## src/rtl/div_unit_pkg.sv

```systemverilog
// ---------------------------------------------------------------------------
// div_unit_pkg : shared width, operation codes and FSM states for div_unit
// Revision     : 1.0
// ---------------------------------------------------------------------------
`default_nettype none

package div_unit_pkg;

  localparam int CPU_WIDTH = 32;

  localparam logic [1:0] DIV_OP_DIV  = 2'b00;
  localparam logic [1:0] DIV_OP_DIVU = 2'b01;
  localparam logic [1:0] DIV_OP_REM  = 2'b10;
  localparam logic [1:0] DIV_OP_REMU = 2'b11;

  typedef enum logic [1:0] {
    S_IDLE = 2'd0,
    S_CALC = 2'd1,
    S_DONE = 2'd2
  } div_state_e;

endpackage

`default_nettype wire

```

## src/rtl/div_unit.sv

```systemverilog
// ---------------------------------------------------------------------------
// div_unit : multi-cycle radix-2 restoring divider for DIV/DIVU/REM/REMU
// Revision : 1.0
// ---------------------------------------------------------------------------
`default_nettype none

module div_unit
  import div_unit_pkg::*;
#(
  parameter int WIDTH = CPU_WIDTH
) (
  input  logic             clk,
  input  logic             rst_n,
  input  logic             div_start_i,
  input  logic [1:0]       div_op_i,
  input  logic [WIDTH-1:0] dividend_i,
  input  logic [WIDTH-1:0] divisor_i,
  input  logic             flush_i,
  output logic             div_res_ready_o,
  output logic [WIDTH-1:0] div_result_o,
  output logic             div_busy_o
);

  localparam int CNT_W = $clog2(WIDTH);
  localparam logic [WIDTH-1:0] MIN_NEG = {1'b1, {(WIDTH-1){1'b0}}};

  div_state_e       state, state_nxt;
  logic [1:0]       op;
  logic [WIDTH-1:0] rem, quo, dvs, result;
  logic             neg_q, neg_r;
  logic [CNT_W-1:0] cnt;

  // Operand decode in IDLE
  logic             is_signed, a_neg, b_neg, div_zero, ovf, special, start_ok;
  logic [WIDTH-1:0] a_mag, b_mag, special_res;

  assign is_signed = ~div_op_i[0];
  assign a_neg     = is_signed & dividend_i[WIDTH-1];
  assign b_neg     = is_signed & divisor_i[WIDTH-1];
  assign a_mag     = a_neg ? -dividend_i : dividend_i;
  assign b_mag     = b_neg ? -divisor_i  : divisor_i;
  assign div_zero  = (divisor_i == '0);
  assign ovf       = is_signed & (dividend_i == MIN_NEG) & (divisor_i == '1);
  assign special   = div_zero | ovf;
  assign start_ok  = (state == S_IDLE) & div_start_i & ~flush_i;

  always_comb begin
    special_res = '0;
    if (div_zero)
      special_res = div_op_i[1] ? dividend_i : '1;
    else
      special_res = div_op_i[1] ? '0 : MIN_NEG;
  end

  // One restoring step: the WIDTH+1 bit difference's MSB is the borrow
  logic [WIDTH:0]   rem_sh, diff;
  logic [WIDTH-1:0] rem_nxt, quo_nxt, q_fix, r_fix;
  logic             last;

  assign rem_sh  = {rem, quo[WIDTH-1]};
  assign diff    = rem_sh - {1'b0, dvs};
  assign rem_nxt = diff[WIDTH] ? rem_sh[WIDTH-1:0] : diff[WIDTH-1:0];
  assign quo_nxt = {quo[WIDTH-2:0], ~diff[WIDTH]};
  assign last    = (cnt == CNT_W'(WIDTH-1));
  assign q_fix   = neg_q ? -quo_nxt : quo_nxt;
  assign r_fix   = neg_r ? -rem_nxt : rem_nxt;

  always_ff @(posedge clk or negedge rst_n) begin
    if (!rst_n) state <= S_IDLE;
    else        state <= state_nxt;
  end

  always_comb begin
    state_nxt = state;
    case (state)
      S_IDLE:  if (start_ok) state_nxt = special ? S_DONE : S_CALC;
      S_CALC:  if (last) state_nxt = S_DONE;
      S_DONE:  state_nxt = S_IDLE;
      default: state_nxt = S_IDLE;
    endcase
    if (flush_i) state_nxt = S_IDLE;
  end

  always_ff @(posedge clk or negedge rst_n) begin
    if (!rst_n) begin
      op     <= '0;
      rem    <= '0;
      quo    <= '0;
      dvs    <= '0;
      neg_q  <= 1'b0;
      neg_r  <= 1'b0;
      cnt    <= '0;
      result <= '0;
    end else if (start_ok) begin
      op    <= div_op_i;
      dvs   <= b_mag;
      neg_q <= a_neg ^ b_neg;
      neg_r <= a_neg;
      rem   <= '0;
      quo   <= a_mag;
      cnt   <= '0;
      if (special) result <= special_res;
    end else if ((state == S_CALC) && !flush_i) begin
      rem <= rem_nxt;
      quo <= quo_nxt;
      cnt <= cnt + 1'b1;
      if (last) result <= op[1] ? r_fix : q_fix;
    end
  end

  assign div_res_ready_o = (state == S_DONE);
  assign div_busy_o      = (state != S_IDLE);
  assign div_result_o    = result;

endmodule

`default_nettype wire

```

## config.mk

```make
export PLATFORM = asap7
export DESIGN_NAME = div_unit
export DESIGN_NICKNAME = d
export VERILOG_FILES = /design/src/rtl/div_unit_pkg.sv /design/src/rtl/div_unit.sv
export SDC_FILE = /design/constraint.sdc
export NUM_CORES = 1
export LEC_CHECK = 0
export BUFFER_PORTS_ARGS = -buffer_cell BUFx2_ASAP7_75t_R
export CAP_MARGIN = 25
export CORE_MARGIN = 1
export CORE_UTILIZATION = 55
export CORNER = TC
export CTS_BUF_LIST = BUFx16f_ASAP7_75t_R
export CTS_CLUSTER_DIAMETER = 20
export DETAILED_ROUTE_END_ITERATION = 6
export GPL_ROUTABILITY_DRIVEN = 0
export PLACE_DENSITY = 0.75
export SYNTH_ARGS = -nofsm -noshare
export SYNTH_HDL_FRONTEND = slang
export SYNTH_SLANG_ARGS = --single-unit
```

## constraint.sdc

```tcl
# times in ps, capacitances in fF
create_clock -name clk -period 870 [get_ports clk]
set_input_delay 130.5 -clock clk [delete_from_list [all_inputs] [get_ports clk]]
set_output_delay 130.5 -clock clk [all_outputs]
set_load 1 [all_outputs]
```

* Word level (Yosys, flattened, before mapping) *
Index checks and enable logic that the tools add are counted.

storage, ports and cells
  bits in registers = 139
  bits in latches = 0
  RAM bits = 0
  ROM bits = 0
  input bits = 70
  output and inout port bits = 34
  logic and storage cells = 67
  memories = 0

cells by class
  add/subtract/negate cells = 6
  $mul = 0
  divide/modulo/power cells = 0
  $lt $le $gt $ge = 0
  equality and inequality tests = 8
  shift-type cells = 0
  muxes and demuxes = 24
  bitwise logic cells = 11
  reductions and logical operators = 9

operators by type and width
  cell                    number
  $mux W32                17
  $neg A32 Y32            4
  $eq A32 B32 Y1 const B  2
  $sub A33 B32 Y33        1
  $logic_not A32 Y1       1
  $mux W5                 2
  $mux W2                 4
  $and A1 B1 Y1           6
  $ne A3 B3 Y1 const B    2
  $reduce_bool A2 Y1      3
  $add A5 B1 Y5 const B   1
  $eq A5 B5 Y1 const B    1
  $pmux W2 S2             1
  $not A1 Y1              3
  $reduce_and A3 Y1       1
  $eq A2 B1 Y1 const B    1
  $eq A2 B2 Y1 const B    1
  $logic_not A2 Y1        1
  $ne A2 B2 Y1 const B    1
  $reduce_and A2 Y1       1
  $logic_and A1 B1 Y1     1
  $logic_not A1 Y1        1
  $or A1 B1 Y1            1
  $xor A1 B1 Y1           1

* Longest topological paths before layout *
Gate-level depths: netlist (run 1).

  depth after elaboration = 8
  gate-level depth with buffers = 18
  mapped depth without buffers = 16

* Worst setup path after synthesis (run 1) *
Ideal clock, no wire load.

  kind = input to register
  start point = in divisor_i[4]
  end point = reg result[26] (netlist: div_result_o[26])
  arrival = 686.4 ps
  data required time = 843.1 ps
  slack = 156.6 ps
  cell stages on the path = 15
  buffers on the path = 2
  path through = OR5x1 OR4x1 OR4x1 OR3x1 OR5x1 OR4x1 OR3x1 OR5x1 NAND2x1 AND2x2 BUFx3 BUFx4f OAI21x1 AO221x1 OAI21x1

on the way
  longest elaborated chain between the ends = 5
  elaborated cells between the ends (all ways) = 9

ends and longest elaborated chain
  item                                line             source
  start: declaration                  div_unit.sv:17   input logic [WIDTH-1:0] divisor_i,
  $eq A32 B32 Y1                      div_unit.sv:43   assign ovf = is_signed & (dividend_i == MIN_NEG) & (divisor_i == '1);
  $and A1 B1 Y1                       div_unit.sv:43
  $or A1 B1 Y1                        div_unit.sv:44   assign special = div_zero | ovf;
  $ne A2 B2 Y1 (no source line)       n/a
  $reduce_and A3 Y1 (no source line)  n/a
  end signal: assignment              div_unit.sv:102  if (special) result <= special_res;
  end signal: assignment              div_unit.sv:107  if (last) result <= op[1] ? r_fix : q_fix;
  end: declaration                    div_unit.sv:29   logic [WIDTH-1:0] rem, quo, dvs, result;

Parallel ways exist; a longest one is shown, timed or not. The select of a mux whose other input is x is not followed.
A chain may end at the register's enable or synchronous reset.

* Final worst setup path (run 1) *
  start point = reg dvs[28]
  end point = reg result[31] (netlist: div_result_o[31])

on the way
  longest elaborated chain between the ends = 8
  elaborated cells between the ends (all ways) = 11

ends and longest elaborated chain
  item                                           line                            source
  start: declaration                             div_unit.sv:29
  start signal: assignment                       div_unit.sv:96                  dvs <= b_mag;
  $sub A33 B32 Y33 *                             div_unit.sv:61                  assign diff = rem_sh - {1'b0, dvs};
  $mux W32 / $not A1 Y1 (equally long branches)  div_unit.sv:62, div_unit.sv:63
  $neg A32 Y32 (on tied branches)                div_unit.sv:66, div_unit.sv:65
  $mux W32 (on tied branches)                    div_unit.sv:66, div_unit.sv:65
  $mux W32 * (2 in a row)                        div_unit.sv:107
  $mux W32 *                                     div_unit.sv:103                 end else if ((state == S_CALC) && !flush_i) begin
  $mux W32 *                                     div_unit.sv:94                  end else if (start_ok) begin

Every way passes the cells marked *; elsewhere a longest branch is shown, timed or not. The select of a mux whose other input is x is not followed.

==> summary.md, run 1 <==
| Metric | Value |
|---|---|
| Kind of critical path | `reg2reg` |
| Seq cells post-synth | `138` |
| First-pass GRT wire length | `7.25 mm` |
| I/O pin count | `104` |
| CTS Buffer Depth | `2` |
| HPWL Detailed | `3.62 mm` |
| Max-cap viol count | `0` |
| Hold slack | `59.4 ps` |
| Pleak | `166 nW` |
| Worst setup SP type | `flip-flop` |
| Hold path cells | `1` |
| Die width | `20.9 um` |
| Fmax | `1280 MHz` |
| Mapped Cells | `1520` |
| Reg2Reg Depth | `15` |
| RR Startpoint | `dvs[28]$_DFFE_PN0P_` |
| Worst vdd ir | `0.00315 V` |
| Most frequent cells in the layout | `141 x AO21x1, 138 x DFFASRHQNx1, 138 x TIEHIx1, 128 x NAND2x1, 124 x XNOR2x2` |
| Syn-to-layout area delta | `10.3%` |
| HP Class | `reg2reg` |
| Crit Path Max Fanout | `17` |
| Layout cell share with drive strength beyond 1 | `0.404` |
| Xor/xnor share of the synthesized area | `0.141` |
| Compound-Gate Fraction of Synth Area | `0.297` |
| Post-CTS setup buffer count | `0` |
| Post-synthesis async set-or-reset flop share | `1.00` |
| Pwr/cell area | `7120 nW/um2` |
| Main synth FF type | `DFFASRHQNx1` |
| WP data required | `913 ps` |
| First-pass DRT Iterations | `4` |
| Clock root buffer | `BUFx16f` |
| H-tree levels | `4` |
| CTS Hold Bufs | `0` |
| Crit end category | `flip-flop` |
| Clock skew | `9.34 ps` |
| DRT antenna net count | `0` |
| Final Hold Vio Count | `0` |
| CTS resizes | `0` |
| CTS Sinks | `138` |
| Hold Path Origin | `div_result_o[22]$_DFFE_PN0P_` |
| Netlist cell types | `44` |
| Core area | `352 um2` |
| Synth Warn # | `1` |
| Crit path DAT | `823 ps` |
| Crit-path cells | `XNOR2x2 -> AND4x1 -> AND2x2 -> OA211x2 -> OR4x1 -> AO32x1 -> BUFx6f -> OA21x2 -> XNOR2x2 -> AND4x2 -> AND4x2 -> AND5x1 -> OA21x2 -> OA31x2 -> OA21x2` |
| WL final | `4.77 mm` |
| Final period util | `0.897` |
| CTS tree | `built` |
| # rows | `69` |
| Layout filler cell count | `1932` |
| Adder-cell share of the synthesized area | `0.00901` |
| Slew Viols, Final | `0` |
| Final setup vio count | `0` |
| Grt ovf | `0` |
| Worst-margin pin slew | `266 ps` |
| Reg area | `52.3 um2` |
| Post-Syn Area | `197 um2` |
| Die area | `439 um2` |
| Vias in the first global route | `13600` |
| RSZ-0062 raised after global routing | `no` |
| IO Port Bufs | `103` |
| CTS buffer count | `17` |
| Starting DRT DRC Count | `447` |
| Area occupied by multi-input gates | `134 um2` |
| Setup TNS | `0 ps` |
| # DRC | `0` |
| Origin of the worst setup path | `dvs[28]$_DFFE_PN0P_` |
| Post-synthesis simple-gate area fraction | `0.232` |
| Slew headroom | `0.168` |
| Worst path max stage delay | `88 ps` |
| R2r setup slk | `90 ps` |
| Final #Nets | `1787` |
| Outcome | `completed` |
| Period minus WS final | `780 ps` |
| All-Layer GR Usage | `0.130` |
| Register area share after synthesis | `0.265` |
| Worst skew pair latency | `64 ps` |
| Via total after detailed routing | `15600` |
| Syn avg cell area | `0.130 um2` |
| Initial core utilization | `0.561` |
| Clock-pin slew on the worst setup and hold paths | `13 ps` |
| Number of diodes | `0` |
| Die Height | `20.9 um` |
| Largest family of logic cells by synthesized area | `compound AO/OA/AOI/OAI gates` |
| Slowest CP cell | `DFFASRHQNx1` |
| Crit path top cell by count | `OA21x2` |
| Most common cell after layout, fill and taps aside | `AO21x1` |
| Vias per cell | `8.38` |
| Wirelength per Cell | `2.55 um` |
| Largest net degree at the start of global routing | `101` |
[critical path: cells and delay by family (launching register included)]
family	cells	cell delay, ps
AND/OR/NAND/NOR	6	273
AO/OA/AOI/OAI	6	241
XOR/XNOR	2	92
flip-flops	1	88
buffers and inverters	1	49
[synth_stat cells, drive strengths merged, types with 3 or more instances]
cell | instances | area, um2
AO32 | 14 | 1.63
AO221 | 20 | 2.92
AND5 | 13 | 1.52
AOI221 | 4 | 0.816
BUF | 80 | 5.95
DFFASRHQN | 138 | 52.3
OA21 | 114 | 11.6
OA211 | 74 | 8.63
AND2 | 104 | 9.10
NOR3 | 14 | 2.25
AND3 | 59 | 5.16
XOR2 | 50 | 8.02
OR3 | 59 | 5.16
AO211 | 6 | 1.40
OAI22 | 38 | 5.54
INV | 115 | 5.04
AO31 | 6 | 1.40
AO22 | 12 | 1.57
AOI22 | 4 | 0.583
AOI21 | 17 | 1.98
AO21 | 141 | 12.3
NAND2 | 128 | 11.2
AND4 | 33 | 3.40
OR4 | 18 | 1.84
NAND3 | 3 | 0.481
OAI21 | 37 | 4.32
OR2 | 37 | 3.24
OA31 | 10 | 2.19
OR5 | 8 | 0.933
AOI211 | 3 | 0.525
MAJ | 12 | 1.57
XNOR2 | 124 | 19.9
NOR2 | 17 | 1.55
[through the flow]
step           total power [mW]   util  area (um2)  std cells  setup WS, ps
3_3_place_gp               1.30  0.598         211       1834          77.7
6_report                   1.55  0.618         218       1867          90.0
5_1_grt                    1.60  0.618         218       1867          75.7
4_1_cts                    1.54  0.617         217       1866           107
3_5_place_dp               1.30  0.598         211       1834          69.3
2_1_floorplan              1.17      -         203       1657           157
[layout make-up]
| class | instances | area share |
|---|---|---|
| Clock buffer | 17 | 0.0250 |
| Clock inverter | 15 | 0.00576 |
| Inverter | 115 | 0.0232 |
| Multi-Input combinational cell | 1186 | 0.616 |
| Sequential cell | 138 | 0.240 |
| Tap cell | 138 | 0.0185 |
| Tie cell | 138 | 0.0277 |
| Timing Repair Buffer | 120 | 0.0439 |
[cell families (layout without fill, tap and decap cells)]
logic type / Yosys count / in the layout
fa+ha+maj: 13 / 13
other cells: 1 / 138
flops: 138 / 138
xor+xnor: 174 / 174
compound gates: 506 / 506
simple gates: 493 / 493
buf+inv: 195 / 267
[per-layer routing]
metal	up-vias	global-route usage	wire (um)
M1	5687	-	-
M2	8746	0.318	1770
M3	1119	0.268	2390
M4	88	0.0257	525
M5	0	0.0223	80
M6	0	0	0
M7	-	0	0
[report_power, final]
| group | internal [mW] | switching (mW) |
|---|---|---|
| sequential | 0.261 | 0.0959 |
| clock | 0.141 | 0.0964 |
| combinational | 0.501 | 0.455 |
[flip-flops by register name (all words and copies together) (netlist names)]
name,count
neg_q,1
dvs,32
quo,32
cnt,5
div_result_o,32
state,2
neg_r,1
rem,32
op,1
[worst paths after layout]
check	endpoint
worst max register to register	div_result_o[31]$_DFFE_PN0P_
worst max-delay path	div_result_o[31]$_DFFE_PN0P_
worst min register to register	div_result_o[22]$_DFFE_PN0P_
max in group asynchronous	quo[22]$_DFFE_PN0P_
worst min-delay path	div_result_o[22]$_DFFE_PN0P_
min in group asynchronous	dvs[15]$_DFFE_PN0P_
Power figures use the tool's default switching activity.
==> run 2: changes to the inputs <==
--- a/config.mk
+++ b/config.mk
@@ -7,14 +7,14 @@
 export LEC_CHECK = 0
 export BUFFER_PORTS_ARGS = -buffer_cell BUFx2_ASAP7_75t_R
 export CAP_MARGIN = 25
-export CORE_MARGIN = 1
+export CORE_MARGIN = 2.5
 export CORE_UTILIZATION = 55
 export CORNER = TC
 export CTS_BUF_LIST = BUFx16f_ASAP7_75t_R
 export CTS_CLUSTER_DIAMETER = 20
 export DETAILED_ROUTE_END_ITERATION = 6
 export GPL_ROUTABILITY_DRIVEN = 0
-export PLACE_DENSITY = 0.75
+export PLACE_DENSITY_LB_ADDON = 0.05
 export SYNTH_ARGS = -nofsm -noshare
 export SYNTH_HDL_FRONTEND = slang
 export SYNTH_SLANG_ARGS = --single-unit
==> run 2 against run 1 <==
Effect of this change: register-to-register slack gained 40 ps; die area rose by 31%; critical path type is now in2reg; count of clock-buffer cells in the layout unchanged; clock skew is 1.3 ps lower; worst hold slack got worse by 0.69 ps; clock power is 8% higher; fmax up 5.1%; power grew 1.1%; setup slack improved by 38 ps.
==> summary.md, run 2 (synthesized netlist as in run 1, its figures left out) <==
| Metric | Value |
|---|---|
| First-pass GRT wire length | `7.62 mm` |
| Worst skew pair latency | `64 ps` |
| R2r setup slk | `130 ps` |
| Final Cell Area | `219 um2` |
| Via total after detailed routing | `15500` |
| Outcome | `completed` |
| Period minus WS final | `742 ps` |
| Post-CTS setup buffer count | `0` |
| Slew headroom | `0.153` |
| Setup slack after layout | `128 ps` |
| H-tree levels | `4` |
| Final Hold Vio Count | `0` |
| Wirelength per Cell | `2.70 um` |
| Worst vdd ir | `0.00325 V` |
| Top Layer Used | `M6` |
| Layout filler cell count | `1921` |
| Slowest CP cell | `OR5x1` |
| Largest net degree at the start of global routing | `101` |
| Area occupied by multi-input gates | `134 um2` |
| RR Startpoint | `dvs[31]$_DFFE_PN0P_` |
| Die width | `23.9 um` |
| Clock-pin slew on the worst setup and hold paths | `13 ps` |
| Worst path max stage delay | `67 ps` |
| HPWL Detailed | `3.82 mm` |
| Kind of critical path | `in2reg` |
| Clock root buffer | `BUFx16f` |
| Crit-path cells | `BUFx2 -> OR5x1 -> OR4x1 -> OR4x1 -> OR3x1 -> OR5x1 -> OR4x1 -> OR3x1 -> OR5x1 -> NAND2x1 -> AND2x2 -> BUFx6f -> OA21x2 -> OA21x2 -> AO21x1` |
| CP endpoint | `div_result_o[2]$_DFFE_PN0P_` |
| Hold slack | `58.7 ps` |
| Syn-to-layout area delta | `11.1%` |
| Origin of the worst setup path | `divisor_i[3]` |
| Starting DRT DRC Count | `472` |
| CTS Sinks | `138` |
| WL M2 | `1.93 mm` |
| All-Layer GR Usage | `0.102` |
| Crit end category | `flip-flop` |
| Final Non-Filler Cells | `1864` |
| Final Util | `0.623` |
| Place WS | `68.6 ps` |
| Worst flop-to-flop path endpoint | `div_result_o[31]$_DFFE_PN0P_` |
| Reg area | `52.3 um2` |
| Vias per cell | `8.31` |
| Most common cell after layout, fill and taps aside | `AO21x1` |
| WL final | `5.02 mm` |
| Area after DPL | `210 um2` |
| Max-cap viol count | `0` |
| Most frequent cells in the layout | `141 x AO21x1, 138 x DFFASRHQNx1, 138 x TIEHIx1, 128 x NAND2x1, 124 x XNOR2x2` |
| Final Power | `1.57 mW` |
| CTS tree | `built` |
| CTS Buffer Depth | `2` |
| CTS buffer count | `17` |
| Final setup vio count | `0` |
| First-pass DRT Iterations | `4` |
| Wire length on M4 | `570 um` |
| Placed cells | `1832` |
| Grt ovf | `0` |
| Final #Nets | `1784` |
| Die area | `573 um2` |
| Vias in the first global route | `13500` |
| Slew Viols, Final | `0` |
| Core area | `352 um2` |
| # DRC | `0` |
| RSZ-0062 raised after global routing | `no` |
| I/O pin count | `104` |
| Routed wl M3 | `2.43 mm` |
| Die Height | `23.9 um` |
| Worst setup SP type | `input port` |
| Initial core utilization | `0.561` |
| Pleak | `166 nW` |
| DRT antenna net count | `0` |
| Layout cell share with drive strength beyond 1 | `0.403` |
| Crit Path Max Fanout | `20` |
| WP data required | `909 ps` |
| Worst-margin pin slew | `271 ps` |
| Final period util | `0.853` |
| CTS Hold Bufs | `0` |
| IO Port Bufs | `103` |
| CTS resizes | `0` |
| Fmax | `1350 MHz` |
| # rows | `69` |
| Number of diodes | `0` |
| HP Class | `reg2reg` |
| Reg2Reg Depth | `15` |
| Clock skew | `7.99 ps` |
| Pwr/cell area | `7150 nW/um2` |
| Crit path DAT | `781 ps` |
| Setup TNS | `0 ps` |
## run 2: report_power, final
| group | leakage, nW | switching [mW] | internal, mW |
|---|---|---|---|
| combinational | 132 | 0.456 | 0.501 |
| clock | 11.0 | 0.110 | 0.147 |
| sequential | 23.4 | 0.0928 | 0.261 |
## run 2: area by class of cell
class / count / area share
clock buffer: 17 / 0.0249
clock inverter: 15 / 0.0148
inverter: 115 / 0.0230
multi-input combinational: 1186 / 0.611
sequential: 138 / 0.239
tap: 138 / 0.0184
tie: 138 / 0.0275
timing repair buffer: 117 / 0.0413
## run 2: layer usage
layer | vias to the layer above | GRT usage
M5 | 2 | 0.0160
M1 | 5681 | -
M3 | 925 | 0.202
M7 | - | 0
M4 | 71 | 0.0380
M2 | 8804 | 0.240
M6 | 0 | 0
## run 2: worst min-delay path by stage
stage                                 start                            to  slack, ps  depth (start not counted)
2_1_floorplan  div_result_o[10]$_DFFE_PN0P_  div_result_o[10]$_DFFE_PN0P_         55                          1
3_3_place_gp   div_result_o[26]$_DFFE_PN0P_  div_result_o[26]$_DFFE_PN0P_         58                          1
3_5_place_dp   div_result_o[26]$_DFFE_PN0P_  div_result_o[26]$_DFFE_PN0P_         59                          1
4_1_cts        div_result_o[26]$_DFFE_PN0P_  div_result_o[26]$_DFFE_PN0P_         58                          1
5_1_grt        div_result_o[26]$_DFFE_PN0P_  div_result_o[26]$_DFFE_PN0P_         61                          1
6_report       div_result_o[26]$_DFFE_PN0P_  div_result_o[26]$_DFFE_PN0P_         59                          1
## run 2: critical path: cells and delay by family
family | cells | cell delay (ps)
AOI/OAI and AO/OA | 3 | 62
buffers and inverters | 2 | 60
and+or+nand+nor | 10 | 521
==> run 3: changes to the inputs <==
--- a/config.mk
+++ b/config.mk
@@ -5,6 +5,7 @@
 export SDC_FILE = /design/constraint.sdc
 export NUM_CORES = 1
 export LEC_CHECK = 0
+export ABC_AREA = 1
 export BUFFER_PORTS_ARGS = -buffer_cell BUFx2_ASAP7_75t_R
 export CAP_MARGIN = 25
 export CORE_MARGIN = 2.5
==> run 3 against run 2 <==
Effect of this change: core utilization shrank 1.1 points; fmax rose by 1.6%; final area increased by 9.9%; global-route usage is 0.88 points higher; non-clock buffer count rose by 5; synthesized area increased by 12%; via count rose by 13%; worst hold slack got worse by 0.62 ps; sequential share of layout area shrank 2.1 points; clock skew fell by 0.16 ps; largest power group unchanged.
==> summary.md, run 3 <==
| Metric | Value |
|---|---|
| WP data required | `911 ps` |
| Final period util | `0.839` |
| CTS Sinks | `138` |
| Largest net degree at the start of global routing | `71` |
| Starting DRT DRC Count | `337` |
| Wirelength per Cell | `2.60 um` |
| # rows | `73` |
| First-pass DRT Iterations | `5` |
| CTS Hold Bufs | `0` |
| Top-count cell post-synth | `NOR2x1` |
| Worst setup SP type | `flip-flop` |
| All-Layer GR Usage | `0.111` |
| Crit end category | `flip-flop` |
| HP Class | `reg2reg` |
| Grt ovf | `0` |
| Most area-consuming cells after synthesis | `DFFASRHQNx1 24%, NOR2x1 11%, XOR2x2 8.7%` |
| Crit-path leading delay family | `simple AND/OR/NAND/NOR gates` |
| CTS tree | `built` |
| IO Port Bufs | `103` |
| Syn-to-layout area delta | `8.69%` |
| Slew Viols, Final | `0` |
| Clock skew | `7.83 ps` |
| Most frequent cells in the layout | `269 x NOR2x1, 228 x INVx1, 179 x NAND2x1, 169 x AO21x1, 143 x AOI21x1` |
| DRT antenna net count | `0` |
| Crit path DAT | `771 ps` |
| Area after DPL | `234 um2` |
| Initial core utilization | `0.563` |
| Final Cell Area | `241 um2` |
| Worst path max stage delay | `83 ps` |
| Max-cap viol count | `0` |
| Seq cells post-synth | `138` |
| Netlist cell types | `38` |
| Die area | `629 um2` |
| Final setup vio count | `0` |
| I/O pin count | `104` |
| Pwr/cell area | `8900 nW/um2` |
| Setup TNS | `0 ps` |
| Layout cell share with drive strength beyond 1 | `0.217` |
| Register area share after synthesis | `0.236` |
| Clock share of power | `0.108` |
| Area share of the largest cell type after synthesis | `0.236` |
| Clock root buffer | `BUFx16f` |
| CTS buffer count | `17` |
| Outcome | `completed` |
| Compound-Gate Fraction of Synth Area | `0.294` |
| Syn avg cell area | `0.118 um2` |
| CTS resizes | `0` |
| Crit path top cell by count | `OAI21x1` |
| Clock-pin slew on the worst setup and hold paths | `12 ps` |
| Adder-cell share of the synthesized area | `0.000921` |
| Largest family of logic cells by synthesized area | `compound AO/OA/AOI/OAI gates` |
| Internal power | `1.02 mW` |
| H-tree levels | `4` |
| Most common cell after layout, fill and taps aside | `NOR2x1` |
| # DRC | `0` |
| Switching share of power | `0.523` |
| Slowest CP cell | `NAND2x2` |
| Core area | `394 um2` |
| Crit Path Max Fanout | `27` |
| Origin of the worst setup path | `quo[31]$_DFFE_PN0P_` |
| Crit-path cells | `INVx1 -> NOR2x1 -> FAx1 -> INVx1 -> NOR2x1 -> OAI21x1 -> OAI21x1 -> AOI21x1 -> OAI21x1 -> NAND2x2 -> NAND2x2 -> BUFx3 -> OAI21x1 -> INVx1 -> NAND2x1 -> NOR2x1 -> NAND2x1 -> NOR2x1 -> AOI21x1 -> OAI21x1 -> AOI21x1 -> NOR3x1 -> OAI21x1` |
| Period minus WS final | `730 ps` |
| Post-CTS setup buffer count | `0` |
| Final #Nets | `2141` |
| Worst vdd ir | `0.00510 V` |
| Most frequent cells after synthesis | `269 x NOR2x1, 228 x INVx1, 179 x NAND2x1, 169 x AO21x1, 143 x AOI21x1` |
| CP bufs+invs | `4` |
| Xor/xnor share of the synthesized area | `0.111` |
| First-pass GRT wire length | `8.68 mm` |
| WL final | `5.79 mm` |
| Sequential share of power | `0.165` |
| Placed cells | `2197` |
| Worst-margin pin slew | `267 ps` |
| Final Non-Filler Cells | `2229` |
| Main synth FF type | `DFFASRHQNx1` |
| Gate power share | `0.726` |
| Via total after detailed routing | `17500` |
| HPWL Detailed | `4.56 mm` |
| Yosys top cell by area | `DFFASRHQNx1` |
| RR Startpoint | `quo[31]$_DFFE_PN0P_` |
| RSZ-0062 raised after global routing | `no` |
| Vias per cell | `7.83` |
| Post-synthesis simple-gate area fraction | `0.282` |
| Hold Path Origin | `div_result_o[3]$_DFFE_PN0P_` |
| Die Height | `25.1 um` |
| Post-Syn Area | `222 um2` |
| Slew headroom | `0.165` |
| NetSw | `1.12 mW` |
| Die width | `25.1 um` |
| Vias in the first global route | `15300` |
| Synth Warn # | `1` |
| Worst skew pair latency | `64 ps` |
| Number of diodes | `0` |
| Pleak | `173 nW` |
| Kind of critical path | `reg2reg` |
| Post-synthesis async set-or-reset flop share | `1.00` |
| Final Hold Vio Count | `0` |
| CTS Buffer Depth | `2` |
| Mapped Cells | `1879` |
| Fmax | `1370 MHz` |
run 3: kinds of logic after synthesis:
family	after synthesis
xor gates and xnor gates	153
buffers and inverters	315
other	1
AOI/OAI and AO/OA	590
adders and majority gates	1
DFF	138
and+or+nand+nor	681
run 3: routing by layer:
layer  vias to the layer above  GRT usage  routed length [um]
M7                           -          0                   0
M6                           0          0                   8
M5                           4     0.0219                 138
M4                         102     0.0408                 727
M3                        1118      0.218                2770
M2                        9758      0.260                2140
M1                        6472          -                   -
run 3: worst paths after layout:
kind	end	slack, ps	depth (start not counted)
setup / recovery	div_result_o[24]$_DFFE_PN0P_	140	23
hold / removal	div_result_o[3]$_DFFE_PN0P_	58	1
setup reg to reg	div_result_o[24]$_DFFE_PN0P_	140	23
hold reg to reg	div_result_o[3]$_DFFE_PN0P_	58	1
max in group asynchronous	rem[8]$_DFFE_PN0P_	633	2
min in group asynchronous	div_result_o[16]$_DFFE_PN0P_	79	1
run 3: power by group through the flow:
stage	clock network [mW]	logic [mW]	registers, mW
finish	0.232	1.56	0.355
global route	0.241	1.63	0.360
CTS	0.234	1.55	0.354
detailed placement	0	1.55	0.356
global placement	0	1.54	0.356
floorplan	0	1.38	0.325
run 3: per-stage QoR:
step	utilization	setup slack [ps]	hold slack, ps	power [mW]
after floorplan	-	274	55.6	1.71
after global placement	0.594	136	57.9	1.89
after detailed placement	0.595	130	57.7	1.90
after CTS	0.611	153	57.7	2.14
after global routing	0.611	115	60.0	2.23
final	0.611	140	58.1	2.14
run 3: cell type report:
| type | count | area, um2 |
|---|---|---|
| tie | 138 | 6.04 |
| timing repair buffer | 122 | 9.37 |
| tap | 146 | 4.26 |
| multi-input combinational | 1425 | 152 |
| clock buffer | 17 | 5.45 |
| inverter | 228 | 10.0 |
| fill | 2368 | 153 |
| clock inverter | 15 | 1.06 |
| sequential | 138 | 52.3 |
